`src/rtl/fifo_stream_reader_pkg.sv`:
```
// Shared types and helpers for the FIFO stream reader.
package fifo_stream_reader_pkg;

    // Default byte width; must match the FIFO data width.
    localparam int DATA_W_DEF = 8;

    // Reader control states.
    typedef enum logic [1:0] {
        ST_IDLE  = 2'd0,
        ST_RUN   = 2'd1,
        ST_DRAIN = 2'd2
    } state_e;

    // Beat counter width: max(1, clog2(frame_len)).
    function automatic int beat_width(input int frame_len);
        return (frame_len <= 2) ? 1 : $clog2(frame_len);
    endfunction

endpackage

```
`src/rtl/fifo_stream_reader_if.sv`:
```
// Valid/ready byte stream carrying a frame-end marker.
interface fifo_stream_reader_if #(
    parameter int DATA_W = 8
) ();
    logic [DATA_W-1:0] m_data;
    logic              m_valid;
    logic              m_ready;
    logic              m_last;

    modport master (output m_data, output m_valid, output m_last, input m_ready);
    modport slave  (input m_data, input m_valid, input m_last, output m_ready);
endinterface

```
`src/rtl/fifo_stream_reader_stream_skid_buf.sv`:
```
// Two-entry in-order buffer: e0 is the head presented downstream,
// e1 holds the byte that arrived while the head was stalled.
module stream_skid_buf
    import fifo_stream_reader_pkg::*;
#(
    parameter int DATA_W = DATA_W_DEF
) (
    input  logic              clk,
    input  logic              rst_n,
    input  logic              push_i,       // only asserted while occ_o < 2
    input  logic [DATA_W-1:0] push_data_i,
    input  logic              pop_i,        // only asserted while occ_o != 0
    output logic [DATA_W-1:0] data_o,
    output logic [1:0]        occ_o
);

    logic [DATA_W-1:0] e0_q, e0_d;
    logic [DATA_W-1:0] e1_q, e1_d;
    logic [1:0]        occ_q, occ_d;

    // Next-state for entries and occupancy; order is always preserved.
    always_comb begin
        e0_d  = e0_q;
        e1_d  = e1_q;
        occ_d = occ_q;
        case ({push_i, pop_i})
            2'b10: begin
                if (occ_q == 2'd0) begin
                    e0_d = push_data_i;
                end else begin
                    e1_d = push_data_i;
                end
                occ_d = occ_q + 2'd1;
            end
            2'b01: begin
                e0_d  = e1_q;
                occ_d = occ_q - 2'd1;
            end
            2'b11: begin
                // Head leaves while a new byte arrives: occupancy unchanged.
                if (occ_q == 2'd1) begin
                    e0_d = push_data_i;
                end else begin
                    e0_d = e1_q;
                    e1_d = push_data_i;
                end
            end
            default: ;
        endcase
    end

    // Buffer registers; reset discards any buffered bytes.
    always_ff @(posedge clk or negedge rst_n) begin
        if (!rst_n) begin
            e0_q  <= '0;
            e1_q  <= '0;
            occ_q <= 2'd0;
        end else begin
            e0_q  <= e0_d;
            e1_q  <= e1_d;
            occ_q <= occ_d;
        end
    end

    assign data_o = e0_q;
    assign occ_o  = occ_q;

endmodule

```
`src/rtl/fifo_stream_reader.sv`:
```
// Drains a byte FIFO into a framed valid/ready stream and counts frames.
module fifo_stream_reader
    import fifo_stream_reader_pkg::*;
#(
    parameter int DATA_W    = DATA_W_DEF,
    parameter int FRAME_LEN = 4,
    parameter int CNT_W     = 16
) (
    input  logic                  clk,
    input  logic                  rst_n,
    input  logic                  enable_i,
    input  logic                  fifo_empty_i,
    input  logic [DATA_W-1:0]     fifo_data_i,
    output logic                  fifo_read_en_o,
    fifo_stream_reader_if.master  m_if,
    output logic                  busy_o,
    output logic [CNT_W-1:0]      frame_count_o
);

    localparam int                BEAT_W    = beat_width(FRAME_LEN);
    localparam logic [BEAT_W-1:0] LAST_BEAT = BEAT_W'(FRAME_LEN - 1);

    logic [1:0]        occ;
    logic [1:0]        occ_after;
    logic [DATA_W-1:0] head;
    logic              pop_fifo;
    logic              out_valid;
    logic              out_last;
    logic              xfer;

    state_e            state_q, state_d;
    logic [BEAT_W-1:0] beat_q, beat_d;
    logic [CNT_W-1:0]  frame_cnt_q, frame_cnt_d;

    // Pop only from registered occupancy so m_ready never reaches the FIFO.
    assign pop_fifo  = enable_i && !fifo_empty_i && (occ != 2'd2);
    assign out_valid = (occ != 2'd0);
    assign out_last  = out_valid && (beat_q == LAST_BEAT);
    assign xfer      = out_valid && m_if.m_ready;
    assign occ_after = occ + 2'(pop_fifo) - 2'(xfer);

    stream_skid_buf #(
        .DATA_W (DATA_W)
    ) u_skid (
        .clk         (clk),
        .rst_n       (rst_n),
        .push_i      (pop_fifo),
        .push_data_i (fifo_data_i),
        .pop_i       (xfer),
        .data_o      (head),
        .occ_o       (occ)
    );

    // Beat position within the frame and completed-frame count.
    always_comb begin
        beat_d      = beat_q;
        frame_cnt_d = frame_cnt_q;
        if (xfer) begin
            if (out_last) begin
                beat_d      = '0;
                frame_cnt_d = frame_cnt_q + CNT_W'(1);
            end else begin
                beat_d = beat_q + BEAT_W'(1);
            end
        end
    end

    // Framing registers.
    always_ff @(posedge clk or negedge rst_n) begin
        if (!rst_n) begin
            beat_q      <= '0;
            frame_cnt_q <= '0;
        end else begin
            beat_q      <= beat_d;
            frame_cnt_q <= frame_cnt_d;
        end
    end

    // Control FSM next state, judged on occupancy after this edge.
    always_comb begin
        state_d = state_q;
        case (state_q)
            ST_IDLE: begin
                if (pop_fifo) begin
                    state_d = ST_RUN;
                end
            end
            ST_RUN: begin
                if (!enable_i) begin
                    state_d = (occ_after != 2'd0) ? ST_DRAIN : ST_IDLE;
                end else if ((occ_after == 2'd0) && fifo_empty_i) begin
                    state_d = ST_IDLE;
                end
            end
            ST_DRAIN: begin
                if (enable_i) begin
                    state_d = ((occ_after == 2'd0) && fifo_empty_i) ? ST_IDLE : ST_RUN;
                end else if (occ_after == 2'd0) begin
                    state_d = ST_IDLE;
                end
            end
            default: state_d = ST_IDLE;
        endcase
    end

    // Control FSM state register.
    always_ff @(posedge clk or negedge rst_n) begin
        if (!rst_n) begin
            state_q <= ST_IDLE;
        end else begin
            state_q <= state_d;
        end
    end

    assign fifo_read_en_o = pop_fifo;
    assign m_if.m_valid   = out_valid;
    assign m_if.m_data    = head;
    assign m_if.m_last    = out_last;
    assign busy_o         = (state_q != ST_IDLE);
    assign frame_count_o  = frame_cnt_q;

endmodule

```
`src/flat_wrapper.sv`:
```
// flat-port wrapper written by rule: the top's interface ports become plain ports
module fifo_stream_reader_flat import fifo_stream_reader_pkg::*;
#(
    parameter int DATA_W    = DATA_W_DEF,
    parameter int FRAME_LEN = 4,
    parameter int CNT_W     = 16
)
  (clk, rst_n, enable_i, fifo_empty_i, fifo_data_i, fifo_read_en_o, busy_o, frame_count_o, m_if_m_data, m_if_m_valid, m_if_m_last, m_if_m_ready);
  fifo_stream_reader_if #(.DATA_W(DATA_W)) m_if_i ();
  input  logic clk;
  input  logic rst_n;
  input  logic enable_i;
  input  logic fifo_empty_i;
  input  logic [DATA_W-1:0] fifo_data_i;
  output logic fifo_read_en_o;
  output logic busy_o;
  output logic [CNT_W-1:0] frame_count_o;
  output wire logic [$bits(m_if_i.m_data)-1:0] m_if_m_data;
  output wire logic [$bits(m_if_i.m_valid)-1:0] m_if_m_valid;
  output wire logic [$bits(m_if_i.m_last)-1:0] m_if_m_last;
  input wire logic [$bits(m_if_i.m_ready)-1:0] m_if_m_ready;
  assign m_if_m_data = m_if_i.m_data;
  assign m_if_m_valid = m_if_i.m_valid;
  assign m_if_m_last = m_if_i.m_last;
  assign m_if_i.m_ready = m_if_m_ready;
  fifo_stream_reader #(.DATA_W(DATA_W), .FRAME_LEN(FRAME_LEN), .CNT_W(CNT_W)) u_core (.clk(clk), .rst_n(rst_n), .enable_i(enable_i), .fifo_empty_i(fifo_empty_i), .fifo_data_i(fifo_data_i), .fifo_read_en_o(fifo_read_en_o), .m_if(m_if_i), .busy_o(busy_o), .frame_count_o(frame_count_o));
endmodule
```
`config.mk`:
```
export PLATFORM = ihp-sg13g2
export DESIGN_NAME = fifo_stream_reader_flat
export DESIGN_NICKNAME = d
export VERILOG_FILES = /design/src/rtl/fifo_stream_reader_pkg.sv /design/src/rtl/fifo_stream_reader_if.sv /design/src/rtl/fifo_stream_reader_stream_skid_buf.sv /design/src/rtl/fifo_stream_reader.sv /design/src/flat_wrapper.sv
export SDC_FILE = /design/constraint.sdc
export NUM_CORES = 1
export LEC_CHECK = 0
export BUFFER_PORTS_ARGS = -buffer_cell sg13g2_buf_2
export CORE_ASPECT_RATIO = 1.5
export CORE_MARGIN = 17
export CORE_UTILIZATION = 52
export CTS_CLUSTER_SIZE = 4
export DETAILED_ROUTE_END_ITERATION = 10
export PLACE_DENSITY = 0.78
export SETUP_SLACK_MARGIN = 0.4
export SYNTH_ARGS = -nofsm -noshare
export SYNTH_HDL_FRONTEND = slang
export SYNTH_SLANG_ARGS = --single-unit
```
`constraint.sdc`:
```
create_clock -name clk -period 1.5 [get_ports clk]
set_input_delay 0.075 -clock clk [delete_from_list [all_inputs] [get_ports clk]]
set_output_delay 0.075 -clock clk [all_outputs]
set_load 0.02 [all_outputs]
```
After elaboration in Yosys (flattened, before gate mapping)
Index checks and enable logic that the tools add are counted.
Storage, ports and cells
  register bits: 38
  input bits: 13
  output and inout bits: 28
Operators by class
  add/sub/neg operators: 6
  equality and inequality tests: 14
  multiplexer cells: 16
  reductions and logical operators: 19
Operators with widths (number)
  2-to-1 mux 8 bit: 4
  one-hot mux 8 bit (3 select lines): 1
  adder 16 x 1 -> 16 bit, second input constant: 1
  one-hot mux 8 bit (2 select lines): 1
  2-to-1 mux 2 bit: 7
  nonzero test 2 bit: 5
  == test 2 bit, second input constant: 4
  inequality test 2 bit, second input constant: 4
  == test 2 x 1 -> 1 bit, second input constant: 3
  logical NOT 2 bit: 3
  inequality test 3 x 2 -> 1 bit, second input constant: 2
  one-hot mux 2 bit (3 select lines): 1
  AND reduction 3 bit: 2
  logical AND 1 bit: 5
  adder 2 x 1 -> 2 bit, second input constant: 2
  one-hot mux 2 bit (2 select lines): 1
  AND reduction 2 bit: 2
  nonzero test 3 bit: 1
  adder 2 x 1 -> 2 bit: 1
  inequality test 2 x 1 -> 1 bit, second input constant: 1
  subtractor 2 x 1 -> 2 bit: 1
  subtractor 2 x 1 -> 2 bit, second input constant: 1
  logical NOT 1 bit: 1
  2-to-1 mux 1 bit: 1

Logic depth before layout (Yosys ltp)
Gate-level depths: netlist of run 1.
  depth after elaboration: 10
  depth in mapped cells: 6
  mapped depth without buffers: 4

Hierarchy
A second synthesis of run 1 with hierarchy kept.
Second synthesis, totals
  cell total of the unflattened synthesis: 185
  area total of the unflattened synthesis: 3484.8 um^2
By module, submodules not included
  stream_skid_buf: instances 1, cells an instance 103, area each 1859.1 um^2, seq. area each 881.8 um^2
  fifo_stream_reader: instances 1, cells an instance 82, area each 1625.7 um^2, seq. area each 979.8 um^2

Worst setup path after synthesis of run 1
Ideal clock, no wire load.
  kind: register to register
  start point: register u_core.frame_cnt_q[0] (netlist: u_core.frame_count_o[0])
  end point: register u_core.frame_cnt_q[13] (netlist: u_core.frame_count_o[13])
  setup time: 0.125 ns
  data arrival time: 0.923 ns
  setup slack: 0.452 ns
  stages on the path, launching flop included: 5
  period minus slack after synthesis: 1.048 ns
  cell sequence: dfrbpq_1 -> nand3_1 -> nor4_2 -> nand4_1 -> xnor2_1
On the way
  cells in the longest elaborated chain, start to end: 1
RTL lines
  from (decl): RTL line fifo_stream_reader.sv:33  | logic [CNT_W-1:0] frame_cnt_q, frame_cnt_d;
  from (signal assigned): RTL line fifo_stream_reader.sv:75  | frame_cnt_q <= frame_cnt_d;
  adder 16 x 1 -> 16 bit: RTL line fifo_stream_reader.sv:61  | frame_cnt_d = frame_cnt_q + CNT_W'(1);
Every way passes these cells.
A chain may end at the register's enable or synchronous reset.

Final worst setup path of run 1
  start point: register u_core.u_skid.occ_q[0] (netlist: u_core.u_skid.occ_o[0])
  end point: register u_core.frame_cnt_q[12] (netlist: u_core.frame_count_o[12])
On the way
  cells in the longest elaborated chain, start to end: 3
  elaborated cells between the ends (all ways): 4
  classes of those cells: reduce/logical (4)
RTL lines
  from (decl): RTL line fifo_stream_reader_stream_skid_buf.sv:19  | logic [1:0] occ_q, occ_d;
  from (signal assigned): RTL line fifo_stream_reader_stream_skid_buf.sv:57  | occ_q <= 2'd0;
  from (signal assigned): RTL line fifo_stream_reader_stream_skid_buf.sv:61  | occ_q <= occ_d;
  nonzero test 2 bit *: RTL line fifo_stream_reader.sv:37  | assign out_valid = (occ != 2'd0);
  logical AND 1 bit (on tied branches): RTL line fifo_stream_reader.sv:38, fifo_stream_reader.sv:39
  AND reduction 2 bit (no source line) *
Mark *: on every way between the ends. The rest lies on a longest branch, timed or not.

==> results.toml, run 1 <==
[synth]
synth_ff_type = "dfrbpq_1"
syn-cell-area_um2 = 3180
ys_seq_elements = 38
seq_area_frac_synth = 0.585
synth.top_cell.area_share = 0.585
synth_nets = 175
synth_cells = 162
avgSynthCellArea_um2 = 19.7
netlist.top_cell.by_area = "dfrbpq_1"
synth_common_cells = "dfrbpq_1 (38), inv_1 (19), nor2_1 (15)"
synth.distinct_cells = 23
synth.area.top_cells = "dfrbpq_1 (58%), xnor2_1 (5.9%), mux2_1 (5.7%), a221oi_1 (4.1%), nor2_1 (3.4%)"
yosysWarnings = 1
yosysMostFrequentCell = "dfrbpq_1"

[cells_and_area]
num_antenna_cells = 0
final_cell_area_um2 = 3880
fill_cells = 273
postLayoutCoreUtil = 0.675
syn2layout_area_growth_pct = 21.9
drive_gt1_frac = 0.302
nets = 245

[timing]
fin_crit_sh = 0.710
slew_viol_final = 0
hold_ws_ns = 0.0243
fin_setup_tns_ns = 0
final_hold_viol_count = 0
relSlewSlack = 0.893
finClkSkew_ns = 0.00314
finalSetupViolations = 0
drv_fanout = 0
grt_setup_unrepaired = "no"
period_needed_ns = 1.06
max_clock_freq_mhz = 939
worstMarginPinSlew_ns = 0.269

[placed_design]
place_congestion = 0.509
place_hpwl_um = 4510
place_area_um2 = 3540
port_buffers = 40

[power]
p_per_area_nw_per_um2 = 777
leakagePower_nw = 141
total_power_mw = 3.02
ir_drop_v = 0.00428

[run]
maxCapViolations = 0

[clock_tree]
clk_latency_ns = 0.22
cts_tree = "done"
cts_buffers = 9
clk_pin_slew_worst_paths_ns = 0.04
cts_sinks = 38
clockBufferDepth = 2
root_buffer = "buf_4"
htreeDepth = 3

[critical_path]
start_kind = "flop"
critPathMaxFanout = 5
setup.worst_path.end_class = "flop"
cp_data_arrival_time_ns = 1.17
path_class = "reg -> reg"
cp.required_ns = 1.61

[global_routing]
grt_max_degree = 9
gr-total-overflow = 0
grt_pass1_wl_um = 9270
grt_usage = 0.0679
first_global_vias = 1418
antenna_found_initial = 0

[min_path]
worstHoldPathType = "in -> reg"

[floorplanning]
floorplan.initialDensity = 0.554
io_pins = 41
die_w_um = 97.9
taps = 0
die_area_um2 = 12700
die_h_um = 130
rows = 24
core_area_um2 = 5750

[routing]
route.detailed.drc = 0
wl_per_cell_um = 26.5
vias = 1426
drtIter0Drc = 74
totalWireLength_um = 6150
first_pass_iters = 4
drt-vias-per-instance = 6.15
ant_nets = 0

[status]
status = "finished, final reports clean"
placed cells by master, fill, tap and decap left out, types with 2 or more instances in the layout:
master    synthesis  layout
xor2_1            6       6
nand3_1           8       8
dfrbpq_1         38      34
a21oi_1           2       2
o21ai_1           7       7
nor2_2            0       2
nand2b_1          3       3
a221oi_1          9       9
mux2_1           10      10
nor4_2            2       2
buf_2             0      44
a21o_1            2       2
dfrbpq_2          0       4
nor2_1           15      13
buf_1             2      14
buf_4             0      12
inv_1            19      20
xnor2_1          13      13
or2_1             2       2
nand4_1           2       2
nand2_1          11      11
nor2b_1           2       2
nor3_2            0       2
area by class of cell:
| cell class | count | area, um^2 | share of cell area |
|---|---|---|---|
| Clock buffer | 9 | 131 | 0.0337 |
| Clock inverter | 2 | 10.9 | 0.00281 |
| Inverter | 19 | 105 | 0.0271 |
| Multi-Input combinational cell | 101 | 1180 | 0.304 |
| Sequential cell | 38 | 1870 | 0.482 |
| Timing Repair Buffer | 63 | 584 | 0.151 |
critical path: stages (launching register included):
cell,delay (ns)
dfrbpq_2,0.20
o21ai_1,0.12
buf_4,0.11
nor4_2,0.14
buf_2,0.15
nand3_1,0.12
xnor2_1,0.11
final timing paths:
check	from	cells past startpoint	to	slack, ns
hold / removal	enable_i	3	u_core.state_q[0]	0.02
setup reg to reg	u_core.u_skid.occ_o[0]	6	u_core.frame_count_o[12]	0.44
setup / recovery	u_core.u_skid.occ_o[0]	6	u_core.frame_count_o[12]	0.44
min in group asynchronous	rst_n	1	u_core.state_q[0]	0.10
hold reg to reg	u_core.frame_count_o[15]	1	u_core.frame_count_o[15]	0.27
max in group asynchronous	rst_n	3	u_core.frame_count_o[2]	0.96
per-stage QoR:
| stage | instances | worst slack (ns) |
|---|---|---|
| 2_1_floorplan | 162 | 0.452 |
| 3_5_place_dp | 205 | 0.287 |
| 6_report | 232 | 0.435 |
| 3_3_place_gp | 205 | 0.392 |
| 5_1_grt | 232 | 0.364 |
| 4_1_cts | 221 | 0.414 |
report_power, final:
part	internal [mW]	total, mW	switching, mW
Clock	0.223	0.445	0.221
Combinational	0.307	0.674	0.367
Sequential	1.78	1.90	0.122
Total	2.31	3.02	0.710
cell families after synthesis:
kind of cell	Yosys count	share of synthesized area
XOR/XNOR	19	0.0866
multiplexers	10	0.0570
flip-flops	38	0.585
buffers and inverters	23	0.0519
AND/OR/NAND/NOR	51	0.141
AO/OA/AOI/OAI	21	0.0792
routing by layer:
| layer | track usage | wire (um) | vias up | share of wire |
|---|---|---|---|---|
| Metal1 | - | - | 717 | - |
| Metal2 | 0.191 | 3670 | 674 | 0.60 |
| Metal3 | 0.0913 | 2340 | 33 | 0.38 |
| Metal4 | 0 | 134 | 2 | 0.022 |
| Metal5 | 0 | 5 | - | 0.00081 |
state kept, by name, indices dropped and copies added, names as in the netlist:
signal                flops
u_core.u_skid.occ_o       2
u_core.beat_q             2
u_core.u_skid.data_o      8
u_core.frame_count_o     16
u_core.u_skid.e1_q        8
u_core.state_q            2
timing repair:
item	in CTS	in global routing
setup buffers	4	11
hold buffers	1	0
endpoints found under the hold margin	1	0
pin swaps	4	4
gates cloned	0	0
resized for setup	1	10
endpoints found under the setup margin	17	25
Power figures use the tool's default switching activity.
==> run 2: changes to the inputs <==
--- a/config.mk
+++ b/config.mk
@@ -8,10 +8,10 @@
 export BUFFER_PORTS_ARGS = -buffer_cell sg13g2_buf_2
 export CORE_ASPECT_RATIO = 1.5
 export CORE_MARGIN = 17
-export CORE_UTILIZATION = 52
+export CORE_UTILIZATION = 49
 export CTS_CLUSTER_SIZE = 4
 export DETAILED_ROUTE_END_ITERATION = 10
-export PLACE_DENSITY = 0.78
+export PLACE_DENSITY = 0.77
 export SETUP_SLACK_MARGIN = 0.4
 export SYNTH_ARGS = -nofsm -noshare
 export SYNTH_HDL_FRONTEND = slang
==> constraint.sdc (replaced) <==
create_clock -name clk -period 0.95 [get_ports clk]
set_input_delay 0.0475 -clock clk [delete_from_list [all_inputs] [get_ports clk]]
set_output_delay 0.0475 -clock clk [all_outputs]
set_load 0.02 [all_outputs]
==> run 2 against run 1 <==
Effect of this change: the flow now finishes with violations (setup timing); global-route usage rose by 2.0 points; cell count up 28%; power increased by 100%; critical endpoint is now u_core.frame_count_o[14]; largest cell class is now non-clock buffers.
==> results.toml, run 2 (synthesis gave the netlist of run 1 again) <==
[critical_path]
cp_data_arrival_time_ns = 1.25
slowest_stage = "dfrbpq_2"
setup.worst_path.end_class = "flop"
r2r_slack_ns = -0.19
path_cells = "o21ai_1 -> buf_4 -> nor4_2 -> buf_2 -> buf_1 -> nand3_1 -> xnor2_1"
worst_path_largest_cell_delay_ns = 0.21
ff2ff_path_depth = 7
path_depth = 7
path_delay_family = "buffers and inverters"
start_kind = "flop"
path_class = "reg -> reg"
cp_num_buf_inv = 3
critPathMaxFanout = 3
cp.required_ns = 1.06

[status]
status = "finished, violations left"
violations = "setup timing"

[timing]
finClkSkew_ns = 0.00707
drv_fanout = 0
layout_setup_ws_ns = -0.193
slew_viol_final = 0
finalSetupViolations = 24
grt_setup_unrepaired = "yes"
fin_crit_sh = 1.20
worstMarginPinSlew_ns = 0.240
fin_setup_tns_ns = -2.03
period_needed_ns = 1.14
relSlewSlack = 0.904
max_clock_freq_mhz = 875
final_hold_viol_count = 0

[global_routing]
first_global_vias = 1653
grt_max_degree = 9
grt_pass1_wl_um = 12300
gr-total-overflow = 0
antenna_found_initial = 0
grt_usage = 0.0884

[floorplanning]
io_pins = 41
floorplan.initialDensity = 0.516
die_w_um = 99.8
die_area_um2 = 13200
core_area_um2 = 6170
die_h_um = 133
taps = 0
rows = 25

[cells_and_area]
final_cell_area_um2 = 5380
final_cell_mix = "buf_1 (51), buf_8 (39), buf_2 (26), dfrbpq_2 (26), inv_1 (19)"
num_antenna_cells = 0
largest_reg_flops = 16
nets = 305
drive_gt1_frac = 0.468
postLayoutCoreUtil = 0.872
fill_cells = 142
final_common_cell = "buf_1"
syn2layout_area_growth_pct = 68.9

[clock_tree]
root_buffer = "buf_4"
clockBufferDepth = 2
clk_pin_slew_worst_paths_ns = 0.05
cts_sinks = 38
htreeDepth = 3
clk_latency_ns = 0.23
cts_tree = "done"
cts_buffers = 9

[routing]
first_pass_iters = 4
wl_per_cell_um = 33.3
ant_nets = 0
drt-vias-per-instance = 6.47
route.detailed.drc = 0
totalWireLength_um = 9900
vias = 1923
drtIter0Drc = 245

[placed_design]
place_hpwl_um = 4920
port_buffers = 40
place_area_um2 = 3830
place_congestion = 0.475

[min_path]
worstHoldPathCells = 3
worstHoldPathType = "in -> reg"

[run]
maxCapViolations = 0

[power]
total_power_mw = 6.13
ir_drop_v = 0.0231
p_per_area_nw_per_um2 = 1140
leakagePower_nw = 128
## run 2: repair_timing
action | 4_1_cts | 5_1_grt
hold buffers | 1 | 1
pin swaps | 14 | 14
endpoints found under the setup margin | 66 | 66
resized for setup | 86 | 33
hold endpoints to repair | 2 | 3
setup buffers | 26 | 20
## run 2: cell type report
cell class / count / area, um^2 / share of cell area
clock buffers: 14 / 167 / 0.0310
clock inverters: 2 / 10.9 / 0.00202
repair buffers: 123 / 1910 / 0.356
inverters: 19 / 129 / 0.0240
multi-input cells: 101 / 1250 / 0.232
flip-flops and latches: 38 / 1910 / 0.355
## run 2: final timing paths
path	startpoint	end
max	u_core.u_skid.occ_o[0]	u_core.frame_count_o[14]
min	fifo_data_i[6]	u_core.u_skid.data_o[6]
max reg2reg	u_core.u_skid.occ_o[0]	u_core.frame_count_o[14]
min reg2reg	u_core.u_skid.e1_q[3]	u_core.u_skid.data_o[3]
max in group asynchronous	rst_n	u_core.u_skid.data_o[6]
min in group asynchronous	rst_n	u_core.u_skid.e1_q[4]
## run 2: worst reg2reg max path: cells and delay by family, from the launching register on
family,cells,stage delay (ns)
AOI/OAI and AO/OA,1,0.11
xor gates and xnor gates,1,0.14
buffers and inverters,3,0.33
DFF,1,0.21
and+or+nand+nor,2,0.24
## run 2: report_power, final
group / internal [mW] / switching [mW]
clock network: 0.414 / 0.434
logic: 1.34 / 0.895
registers: 2.84 / 0.208
total: 4.59 / 1.54
## run 2: metrics by stage
stage	cells	worst slack (ns)	hold slack (ns)
2_1_floorplan	162	-0.0729	0.103
3_3_place_gp	233	0.0285	0.189
3_5_place_dp	233	-0.0670	0.200
4_1_cts	276	-0.0572	0.00414
5_1_grt	297	-0.274	-0.00377
6_report	297	-0.193	0.0150
## run 2: per-layer routing
layer   track usage  wire [um]  vias up
Metal5            0         58        -
Metal4      0.00607       1120        4
Metal3        0.101       3100      134
Metal2        0.264       5620      943
Metal1            -          -      842
